File: src/rtl/popcount_frame_accum.sv
// Per-word popcount summed over a frame (in_last or FRAME_LEN words), result on valid/ready.
// Latency: total visible the cycle after the closing word is accepted.
// Backpressure: while a result waits, in_ready follows out_ready so no word slips in behind a stalled result.

module vector_sum #(
  parameter int W     = 10,
  parameter int OUT_W = $clog2(W+1)
) (
  input  logic [W-1:0]     vec,
  output logic [OUT_W-1:0] sum
);
  always_comb begin
    sum = '0;
    for (int i = 0; i < W; i++) begin
      sum = sum + OUT_W'(vec[i]);
    end
  end
endmodule

module popcount_frame_accum #(
  parameter int DATA_W    = 10,
  parameter int FRAME_LEN = 16,
  parameter int POS_W     = $clog2(DATA_W+1),
  parameter int CNT_W     = $clog2(FRAME_LEN+1),
  parameter int ACC_W     = $clog2(DATA_W*FRAME_LEN+1)
) (
  input  logic              clk,
  input  logic              rst_n,
  input  logic [DATA_W-1:0] in_data,
  input  logic              in_valid,
  input  logic              in_last,
  output logic              in_ready,
  output logic [ACC_W-1:0]  out_sum,
  output logic [CNT_W-1:0]  out_count,
  output logic              out_valid,
  input  logic              out_ready
);
  typedef enum logic {ACCUM, HOLD} state_t;

  state_t            state_q, state_d;
  logic [ACC_W-1:0]  acc_q, acc_d;
  logic [CNT_W-1:0]  cnt_q, cnt_d;
  logic [ACC_W-1:0]  out_sum_d;
  logic [CNT_W-1:0]  out_count_d;
  logic [POS_W-1:0]  pop;
  logic              accept;
  logic              close;
  logic [ACC_W-1:0]  acc_plus_pop;
  logic [CNT_W-1:0]  cnt_plus_one;

  vector_sum #(.W(DATA_W), .OUT_W(POS_W)) u_vector_sum (
    .vec (in_data),
    .sum (pop)
  );

  assign in_ready     = (state_q == ACCUM) ? 1'b1 : out_ready;
  assign accept       = in_valid && in_ready;
  assign close        = accept && (in_last || (cnt_q == CNT_W'(FRAME_LEN-1)));
  assign acc_plus_pop = acc_q + ACC_W'(pop);
  assign cnt_plus_one = cnt_q + CNT_W'(1);
  assign out_valid    = (state_q == HOLD);

  // acc_q/cnt_q are always zero in HOLD, so a word accepted there starts a fresh frame through the same adders.
  always_comb begin
    state_d     = state_q;
    acc_d       = acc_q;
    cnt_d       = cnt_q;
    out_sum_d   = out_sum;
    out_count_d = out_count;
    case (state_q)
      ACCUM: begin
        if (close) begin
          out_sum_d   = acc_plus_pop;
          out_count_d = cnt_plus_one;
          acc_d       = '0;
          cnt_d       = '0;
          state_d     = HOLD;
        end else if (accept) begin
          acc_d = acc_plus_pop;
          cnt_d = cnt_plus_one;
        end
      end
      HOLD: begin
        if (close) begin
          out_sum_d   = acc_plus_pop;
          out_count_d = cnt_plus_one;
          acc_d       = '0;
          cnt_d       = '0;
        end else if (accept) begin
          acc_d   = acc_plus_pop;
          cnt_d   = cnt_plus_one;
          state_d = ACCUM;
        end else if (out_ready) begin
          state_d = ACCUM;
        end
      end
      default: state_d = ACCUM;
    endcase
  end

  always_ff @(posedge clk or negedge rst_n) begin
    if (!rst_n) begin
      state_q   <= ACCUM;
      acc_q     <= '0;
      cnt_q     <= '0;
      out_sum   <= '0;
      out_count <= '0;
    end else begin
      state_q   <= state_d;
      acc_q     <= acc_d;
      cnt_q     <= cnt_d;
      out_sum   <= out_sum_d;
      out_count <= out_count_d;
    end
  end
endmodule

File: config.mk
export PLATFORM = ihp-sg13g2
export DESIGN_NAME = popcount_frame_accum
export DESIGN_NICKNAME = d
export VERILOG_FILES = /design/src/rtl/popcount_frame_accum.sv
export SDC_FILE = /design/constraint.sdc
export NUM_CORES = 1
export LEC_CHECK = 0
export BUFFER_PORTS_ARGS = -buffer_cell sg13g2_buf_2
export CAP_MARGIN = 20
export CORE_ASPECT_RATIO = 1.75
export CORE_MARGIN = 18
export CORE_UTILIZATION = 35
export DETAILED_ROUTE_END_ITERATION = 7
export SYNTH_ARGS = -nofsm -noshare
export SYNTH_HDL_FRONTEND = slang
export SYNTH_SLANG_ARGS = --single-unit
export TNS_END_PERCENT = 10
File: constraint.sdc
create_clock -name clk -period 1.83 [get_ports clk]
set_input_delay 0 -clock clk [delete_from_list [all_inputs] [get_ports clk]]
set_output_delay 0 -clock clk [all_outputs]
set_load 0.05 [all_outputs]
==> impl_metrics.env, run 1 <==
export IMPL_area_growth_syn_to_layout_pct=22.80
export IMPL_grt_pass1_wl_mm=10.63
export IMPL_synth_area_leaders="dfrbpq_1 37%, o21ai_1 8.4%, xnor2_1 7.4%"
export IMPL_dieArea_sq_um=18970
export IMPL_worst_slew_pin_slew_ps=373.9
export IMPL_drive_gt1_frac=0.1646
export IMPL_clk_pin_slew_worst_paths_ps=50
export IMPL_maxSlewViolCount=0
export IMPL_clockPowerShare=0.112
export IMPL_power_w=0.001998
export IMPL_syn_nets=262
export IMPL_antenna_found_initial=0
export IMPL_power_frac_seq=0.533
export IMPL_synth_top_cells_by_count="33 x o21ai_1, 32 x nand2_1, 27 x dfrbpq_1, 20 x nor2_1, 18 x xnor2_1"
export IMPL_final_hold_viol_count=0
export IMPL_stdcell_area_sq_um=4358
export IMPL_arrival_ps=1860
export IMPL_cts_tree="done"
export IMPL_clock_skew_final_ps=5.327
export IMPL_metal3_length_mm=2.213
export IMPL_cts_sink_count=27
export IMPL_critPathLaunchType="input pin"
export IMPL_cts_root_buf="buf_4"
export IMPL_num_antenna_cells=0
export IMPL_die_height_um=169.2
export IMPL_synth_top_area_frac=0.3727
export IMPL_switching_power_w=0.0006125
export IMPL_status="finished clean"
export IMPL_intPower_w=0.001385
export IMPL_finalWeightedCongestion=0.4703
export IMPL_drc=0
export IMPL_place_area_sq_um=4053
export IMPL_coreArea_sq_um=10030
export IMPL_floorplan_io_pins=30
export IMPL_start_util=0.3537
export IMPL_holdWs_ps=22.82
export IMPL_relSlewSlack=0.8509
export IMPL_avgSynthCellArea_sq_um=14.37
export IMPL_rsz0062_at_grt="true"
export IMPL_end_kind="register"
export IMPL_clock_latency_ps=190
export IMPL_finalSetupViolCount=0
export IMPL_synth_top_area_cell="dfrbpq_1"
export IMPL_drt_iter0_drc=147
export IMPL_synth_ff_type="dfrbpq_1"
export IMPL_wirelength_mm=6.395
export IMPL_crit_path_top_delay_cell="a221oi_1"
export IMPL_slowest_delay_ps=210
export IMPL_crit_required_ps=1900
export IMPL_grt_ovfl_total=0
export IMPL_powerDensity_nw_per_um2=458.5
export IMPL_ys_ff_latch=27
export IMPL_p_leak_nw=373.5
export IMPL_fin_nets=344
export IMPL_clockBufferDepth=2
export IMPL_power_share_switching=0.3065
export IMPL_worst_path_buf_inv=4
export IMPL_worstHoldPathType="in -> reg"
export IMPL_drv_fanout=0
export IMPL_dr_wl_metal4_um=197
export IMPL_grt_max_degree=9
export IMPL_drtPass1Iterations=4
export IMPL_ys_seq_area_frac=0.3727
export IMPL_synth_distinct_cells=30
export IMPL_min_period_ps=1791
export IMPL_peakVddDrop_uv=2048
export IMPL_num_vias=1896
export IMPL_path_common_cell="xnor2_1"
export IMPL_syn_cell_area_sq_um=3549
export IMPL_cts_htree_levels=2
export IMPL_io_buffer_count=29
export IMPL_fin_crit_sh=0.9788
export IMPL_critical_path_top_delay_family="compound AO/OA/AOI/OAI gates"
export IMPL_grt_pass1_vias=1793
export IMPL_vias_per_cell=5.780
export IMPL_wl_per_cell_um=19.50
export IMPL_synth_most_common_cell="o21ai_1"
export IMPL_place_hpwl_mm=5.249
export IMPL_max_freq_mhz=558.3
export IMPL_crit_chain="buf_16 -> xnor2_1 -> xnor2_1 -> buf_2 -> mux2_2 -> a221oi_1 -> and4_1 -> xnor2_1 -> o21ai_1 -> a221oi_1 -> buf_2 -> nand4_1 -> buf_2 -> xnor2_1 -> o21ai_1"
export IMPL_ys_warnings_count=1
export IMPL_grtUsageTotal=0.04899
export IMPL_fp_dieW_um=112.1
export IMPL_netlist_instances=247
export IMPL_wl_metal2_mm=3.985
export IMPL_pwr_share_comb=0.355
export IMPL_well_tap_count=0
export IMPL_crit_type="in -> reg"
export IMPL_drtAntennaViolNets=0
export IMPL_cap_violations=0
export IMPL_row_count=35
export IMPL_critPathMaxFanout=3
export IMPL_cts_buffers=5
[stage by stage]
stage / utilization / setup TNS (ps) / worst slack, ps / std cells
floorplan: - / -89.39 / -47.48 / 247
global placement: 0.4040 / -891.3 / -136.9 / 317
detailed placement: 0.4040 / -1402 / -187.5 / 317
CTS: 0.4150 / 0 / 3.684 / 325
global route: 0.4344 / -511.6 / -85.10 / 328
finish: 0.4344 / 0 / 38.85 / 328
[logic make-up after synthesis]
| group | Yosys count | share of synthesized area |
|---|---|---|
| AO/OA/AOI/OAI | 68 | 0.1994 |
| multiplexers | 4 | 0.02198 |
| buffers and inverters | 27 | 0.06698 |
| AND/OR/NAND/NOR | 96 | 0.2367 |
| XOR/XNOR | 25 | 0.1023 |
| flip-flops | 27 | 0.3727 |
[timing repair]
| action | in CTS | in global routing |
|---|---|---|
| hold buffers | 2 | 0 |
| setup buffers | 0 | 3 |
| hold endpoints to repair | 4 | 0 |
| resized for setup | 0 | 16 |
| setup endpoints to repair | 0 | 9 |
[worst reg2reg max path, delay by kind of cell, from the launching register on]
family,cells,stage delay (ps)
buffers and inverters,1,190
AO/OA/AOI/OAI,2,310
flip-flops,1,260
AND/OR/NAND/NOR,2,470
[power by group through the flow]
| stage | logic, W | clock network, W | registers (W) |
|---|---|---|---|
| 2_1_floorplan | 0.000378 | 0 | 0.00118 |
| 3_3_place_gp | 0.000674 | 0 | 0.00107 |
| 3_5_place_dp | 0.000685 | 0 | 0.00108 |
| 4_1_cts | 0.000688 | 0.000232 | 0.00107 |
| 5_1_grt | 0.000787 | 0.000257 | 0.00108 |
| 6_report | 0.000710 | 0.000224 | 0.00106 |
[final timing paths]
path | slack [ps] | cells past startpoint | start | end
max | 40 | 15 | in_data[1] | out_sum[7]
min | 20 | 3 | out_ready | out_valid
max reg2reg | 480 | 5 | cnt_q[1] | out_sum[7]
min reg2reg | 280 | 2 | out_sum[2] | out_sum[2]
max in group asynchronous | 970 | 4 | rst_n | cnt_q[2]
min in group asynchronous | 360 | 2 | rst_n | out_sum[5]
[metal layers]
layer / track usage / up-vias / share of wire
Metal1: - / 1042 / -
Metal2: 0.1457 / 816 / 0.62
Metal3: 0.06038 / 38 / 0.35
Metal4: 0 / 0 / 0.031
Metal5: 0 / - / 0
[area by class of cell]
cell class / instances / area, sq um
inverters: 14 / 76.20
flip-flops and latches: 27 / 1323
multi-input cells: 193 / 1999
clock inverters: 1 / 5.443
fillers: 642 / 5675
repair buffers: 88 / 881.8
clock buffers: 5 / 72.58
[registers in the layout, summed over array words and instances, names as in the netlist]
register,flops
out_count,5
out_valid,1
cnt_q,5
acc_q,8
out_sum,8
[cell usage in the layout, fill, tap and decap left out, types with 10 or more instances in the layout]
master | synthesis | layout
a21o_1 | 10 | 10
a21oi_1 | 13 | 11
buf_1 | 8 | 45
buf_2 | 1 | 36
dfrbpq_1 | 27 | 27
inv_1 | 14 | 15
nand2_1 | 32 | 32
nor2_1 | 20 | 20
o21ai_1 | 33 | 33
xnor2_1 | 18 | 18
Note: power is estimated with default switching activity, not from simulation.
==> run 2, diff against run 1 <==
--- a/config.mk
+++ b/config.mk
@@ -9,7 +9,7 @@
 export CAP_MARGIN = 20
 export CORE_ASPECT_RATIO = 1.75
 export CORE_MARGIN = 18
-export CORE_UTILIZATION = 35
+export CORE_UTILIZATION = 30
 export DETAILED_ROUTE_END_ITERATION = 7
 export SYNTH_ARGS = -nofsm -noshare
 export SYNTH_HDL_FRONTEND = slang
==> run 2 against run 1 <==
Against the previous run: the flow now finishes with violations (setup timing); largest power group unchanged; global-route usage is 0.37 points lower; cell count unchanged; flip-flop and latch count is the same; utilization decreased by 5.6 points; via count is 0.69% higher; clock-buffer cell count stayed put; critical path depth increased by 1; clock skew is 3.1 ps lower; register-to-register slack got worse by 30 ps; sequential power hardly changed.
==> impl_metrics.env, run 2 (synthesis results as in run 1) <==
export IMPL_die_height_um=179.9
export IMPL_arrival_ps=1870
export IMPL_cts_tree="done"
export IMPL_worstHoldPathType="in -> reg"
export IMPL_rsz0062_at_grt="true"
export IMPL_drv_fanout=0
export IMPL_grt_max_degree=9
export IMPL_max_freq_mhz=539.9
export IMPL_powerDensity_nw_per_um2=494.6
export IMPL_status="finished with violations"
export IMPL_fillerInstances=758
export IMPL_end_kind="register"
export IMPL_cts_root_buf="buf_8"
export IMPL_violations="setup timing"
export IMPL_utilization=0.3789
export IMPL_clock_skew_final_ps=2.203
export IMPL_grt_util_metal3=0.05296
export IMPL_rr_worst_depth=6
export IMPL_relSlewSlack=0.8578
export IMPL_layout_commonest_cell="buf_1"
export IMPL_floorplan_io_pins=30
export IMPL_layout_common_cells="46 x buf_1, 38 x buf_2, 33 x o21ai_1"
export IMPL_min_path_cells=2
export IMPL_final_hold_viol_count=0
export IMPL_drtPass1Iterations=4
export IMPL_num_vias=1909
export IMPL_cap_violations=0
export IMPL_antenna_found_initial=0
export IMPL_vias_per_cell=5.820
export IMPL_area_growth_syn_to_layout_pct=21.83
export IMPL_grt_pass1_wl_mm=11.04
export IMPL_start_util=0.3110
export IMPL_cts_htree_levels=2
export IMPL_critPathMaxFanout=3
export IMPL_dp_cells=316
export IMPL_clockBufferDepth=2
export IMPL_dieArea_sq_um=21270
export IMPL_peakVddDrop_uv=2750
export IMPL_grt_ovfl_total=0
export IMPL_coreArea_sq_um=11410
export IMPL_grtUsageTotal=0.04531
export IMPL_cts_hold_buf=0
export IMPL_drtAntennaViolNets=0
export IMPL_fin_cells=328
export IMPL_maxSlewViolCount=0
export IMPL_dr_wl_metal4_um=149
export IMPL_num_antenna_cells=0
export IMPL_wirelength_mm=6.688
export IMPL_crit_required_ps=1850
export IMPL_clock_latency_ps=140
export IMPL_worst_slew_pin_slew_ps=356.7
export IMPL_place_area_sq_um=4052
export IMPL_place_hpwl_mm=5.403
export IMPL_well_tap_count=0
export IMPL_clk_pin_slew_worst_paths_ps=30
export IMPL_stdcell_area_sq_um=4324
export IMPL_fin_nets=344
export IMPL_crit_type="in -> reg"
export IMPL_wl_per_cell_um=20.39
export IMPL_finalSetupViolCount=2
export IMPL_wl_metal2_mm=4.184
export IMPL_fin_ws_ps=-22.14
export IMPL_drive_gt1_frac=0.1738
export IMPL_fp_dieW_um=118.2
export IMPL_io_buffer_count=29
export IMPL_row_count=37
export IMPL_min_period_ps=1852
export IMPL_metal4_usage=0
export IMPL_drc=0
export IMPL_finalWeightedCongestion=0.4713
export IMPL_cts_sink_count=27
export IMPL_cts_buffers=5
export IMPL_critPathLaunchType="input pin"
export IMPL_reg_top3="acc_q (8), out_sum (8)"
export IMPL_drt_iter0_drc=120
export IMPL_metal3_length_mm=2.353
export IMPL_fin_crit_sh=1.012
export IMPL_grt_pass1_vias=1802
export IMPL_metal2_usage=0.1406
export IMPL_top_usage_layer="Metal2"
export IMPL_p_leak_nw=459.4
## run 2: layout make-up
cell class / count / area, sq um / area share
timing repair buffer: 88 / 794.7 / 0.1838
clock buffer: 5 / 117.9 / 0.02728
sequential: 27 / 1323 / 0.3059
multi-input combinational: 193 / 2007 / 0.4641
clock inverter: 1 / 5.443 / 0.001259
inverter: 14 / 76.20 / 0.01762
## run 2: final timing paths
kind	startpoint	to	slack, ps
max	in_data[9]	acc_q[5]	-20
min	in_last	cnt_q[3]	40
max reg2reg	cnt_q[1]	out_sum[6]	450
min reg2reg	out_sum[7]	out_sum[7]	280
max in group asynchronous	rst_n	out_sum[7]	1260
min in group asynchronous	rst_n	cnt_q[2]	110
## run 2: per-layer routing
metal,share of wire,vias to the layer above
Metal3,0.35,31
Metal2,0.63,830
Metal4,0.022,0
Metal5,0,-
Metal1,-,1048
## run 2: worst max-delay path: stages
cell	delay (ps)
buf_16	60
xnor2_1	90
xnor2_1	160
buf_2	130
mux2_2	170
a221oi_1	90
and4_1	200
xnor2_1	140
o21ai_1	100
a221oi_1	150
buf_2	130
buf_2	80
nand3_1	130
buf_1	110
a21oi_2	70
o21ai_1	60
## run 2: where the power goes
part	internal, W	switching, W
combinational	0.000297	0.000424
clock	0.000204	0.000139
sequential	0.000990	0.0000840
total	0.00149	0.000648
## run 2: through the flow
| stage | worst slack (ps) | TNS, ps | hold WS (ps) | power [W] |
|---|---|---|---|---|
| 3_5_place_dp | -185.5 | -1386 | 189.3 | 0.001775 |
| 2_1_floorplan | -47.48 | -89.39 | 81.35 | 0.001556 |
| 6_report | -22.14 | -34.69 | 38.80 | 0.002139 |
| 4_1_cts | 0.2729 | 0 | 33.81 | 0.002125 |
| 3_3_place_gp | -108.8 | -752.2 | 187.0 | 0.001753 |
| 5_1_grt | -161.5 | -854.0 | 46.82 | 0.002254 |
## run 2: what timing repair did
item / in CTS / in global routing
pin swaps: 2 / 19
setup endpoints to repair: 4 / 10
resized for setup: 0 / 12
gates cloned: 0 / 0
setup buffers: 1 / 5
==> run 3, diff against run 2 <==
--- a/config.mk
+++ b/config.mk
@@ -7,10 +7,11 @@
 export LEC_CHECK = 0
 export BUFFER_PORTS_ARGS = -buffer_cell sg13g2_buf_2
 export CAP_MARGIN = 20
-export CORE_ASPECT_RATIO = 1.75
 export CORE_MARGIN = 18
-export CORE_UTILIZATION = 30
+export CORE_UTILIZATION = 53
 export DETAILED_ROUTE_END_ITERATION = 7
+export PLACE_DENSITY = 0.78
+export SKIP_LAST_GASP = 1
 export SYNTH_ARGS = -nofsm -noshare
 export SYNTH_HDL_FRONTEND = slang
 export SYNTH_SLANG_ARGS = --single-unit
==> run 3 against run 2 <==
Against the previous run: the run now ends clean; global-route usage is 1.7 points higher; non-clock buffer count is 4 lower; register-to-register slack worse by 20 ps; sequential power hardly changed; flip-flop and latch count stayed put; hold slack worse by 25 ps; maximum frequency is 6.8% higher; critical path depth is 1 lower; first-iteration DRC count is 54% lower; clock skew hardly changed; worst setup slack better by 120 ps; highest routed layer unchanged; critical endpoint is now out_sum[6]; design area is 3.9% lower.
==> impl_metrics.env, run 3 (synthesis results as in run 1) <==
export IMPL_drt_iter0_drc=55
export IMPL_crit_type="in -> reg"
export IMPL_grtUsageTotal=0.06231
export IMPL_fp_dieW_um=117.8
export IMPL_max_freq_mhz=576.6
export IMPL_cts_sink_count=27
export IMPL_fin_nets=340
export IMPL_cts_root_buf="buf_4"
export IMPL_coreArea_sq_um=6439
export IMPL_fin_crit_sh=0.9477
export IMPL_fin_ws_ps=95.71
export IMPL_grt_max_degree=9
export IMPL_critPathLaunchType="input pin"
export IMPL_clock_latency_ps=190
export IMPL_drv_fanout=0
export IMPL_dieArea_sq_um=13880
export IMPL_cts_htree_levels=2
export IMPL_drive_gt1_frac=0.1512
export IMPL_drtPass1Iterations=4
export IMPL_finalSetupViolCount=0
export IMPL_end_kind="register"
export IMPL_grt_pass1_wl_mm=10.23
export IMPL_arrival_ps=1800
export IMPL_worstHoldPathType="in -> async"
export IMPL_well_tap_count=0
export IMPL_ff_latch_area_sq_um=1323
export IMPL_p_leak_nw=161.3
export IMPL_status="finished clean"
export IMPL_drc=0
export IMPL_place_hpwl_mm=4.811
export IMPL_floorplan_io_pins=30
export IMPL_grt_ovfl_total=0
export IMPL_io_buffer_count=29
export IMPL_cap_violations=0
export IMPL_peakVddDrop_uv=3550
export IMPL_num_antenna_cells=0
export IMPL_maxSlewViolCount=0
export IMPL_cts_buffers=5
export IMPL_drtAntennaViolNets=0
export IMPL_row_count=21
export IMPL_wirelength_mm=6.029
export IMPL_num_vias=1855
export IMPL_powerDensity_nw_per_um2=475.8
export IMPL_dp_cells=311
export IMPL_clock_skew_final_ps=2.290
export IMPL_layout_commonest_cell="buf_1"
export IMPL_rsz0062_at_grt="true"
export IMPL_min_period_ps=1734
export IMPL_place_ws_ps=-180.6
export IMPL_start_util=0.5511
export IMPL_holdWs_ps=13.55
export IMPL_layout_common_cells="46 x buf_1, 37 x buf_2, 33 x o21ai_1"
export IMPL_reg_top3="acc_q (8), out_sum (8)"
export IMPL_worst_slew_pin_slew_ps=315.6
export IMPL_clockBufferDepth=2
export IMPL_cts_tree="done"
export IMPL_finalWeightedCongestion=0.4638
export IMPL_multi_input_area_sq_um=1990
export IMPL_antenna_found_initial=0
export IMPL_crit_required_ps=1900
export IMPL_vias_per_cell=5.725
export IMPL_stdcell_area_sq_um=4153
export IMPL_fillerInstances=348
export IMPL_place_area_sq_um=4004
export IMPL_die_height_um=117.8
export IMPL_final_hold_viol_count=0
export IMPL_grt_pass1_vias=1809
export IMPL_fin_cells=324
export IMPL_area_growth_syn_to_layout_pct=17.02
export IMPL_critPathMaxFanout=4
export IMPL_clk_pin_slew_worst_paths_ps=50
export IMPL_wl_per_cell_um=18.61
export IMPL_relSlewSlack=0.8741
[run 3: changes by cell type in the layout (fill, tap and decap cells not counted), sizes merged]
cell | before | now
buf | 93 | 88
dlygate4sd3 | 0 | 1
[run 3: area by class of cell]
cell class,instances,area share
clock buffer,5,0.01747
multi-input combinational,193,0.4792
clock inverter,1,0.001311
inverter,14,0.01835
sequential,27,0.3185
timing repair buffer,84,0.1651
[run 3: routing by layer]
metal   routed length (um)  global-route usage  vias up
Metal5                   0                   0        -
Metal4                 185                   0        0
Metal3                2249             0.08149       44
Metal2                3594              0.1811      784
Metal1                   -                   -     1027
[run 3: what timing repair did]
action	4_1_cts	5_1_grt
gates resized for setup	0	4
setup endpoints to repair	0	12
hold buffers	1	0
endpoints found under the hold margin	1	0
setup buffers	0	6
[run 3: worst paths after layout]
check,from,cells after the start,slack [ps],to
hold reg to reg,out_count[0],2,290,out_count[0]
min in group clk,out_ready,3,30,out_valid
max in group asynchronous,rst_n,3,1290,acc_q[3]
setup reg to reg,cnt_q[1],5,430,out_count[2]
setup / recovery,in_data[6],15,100,out_sum[6]
hold / removal,rst_n,1,10,out_count[2]
[run 3: power by group]
group	total [W]	switching [W]	internal, W
logic	0.000695	0.000414	0.000281
registers	0.00106	0.0000751	0.000987
clock network	0.000220	0.000117	0.000103
total	0.00198	0.000606	0.00137
[run 3: worst max-delay path, stage by stage]
cell and delay, ps:
buf_2 70, xnor2_1 100, xnor2_1 100, buf_2 110, mux2_2 200, a221oi_1 140
and4_1 190, xnor2_1 130, o21ai_1 90, a221oi_1 140, buf_2 120, nand4_1 120
buf_1 110, xnor2_1 90, o21ai_1 80
[run 3: stage by stage]
stage | power (W) | utilization | setup TNS [ps]
detailed placement | 0.001761 | 0.6219 | -1251
global placement | 0.001744 | 0.6219 | -804.6
global route | 0.002096 | 0.6450 | -476.4
CTS | 0.001980 | 0.6365 | 0
finish | 0.001976 | 0.6450 | 0
floorplan | 0.001556 | - | -89.39
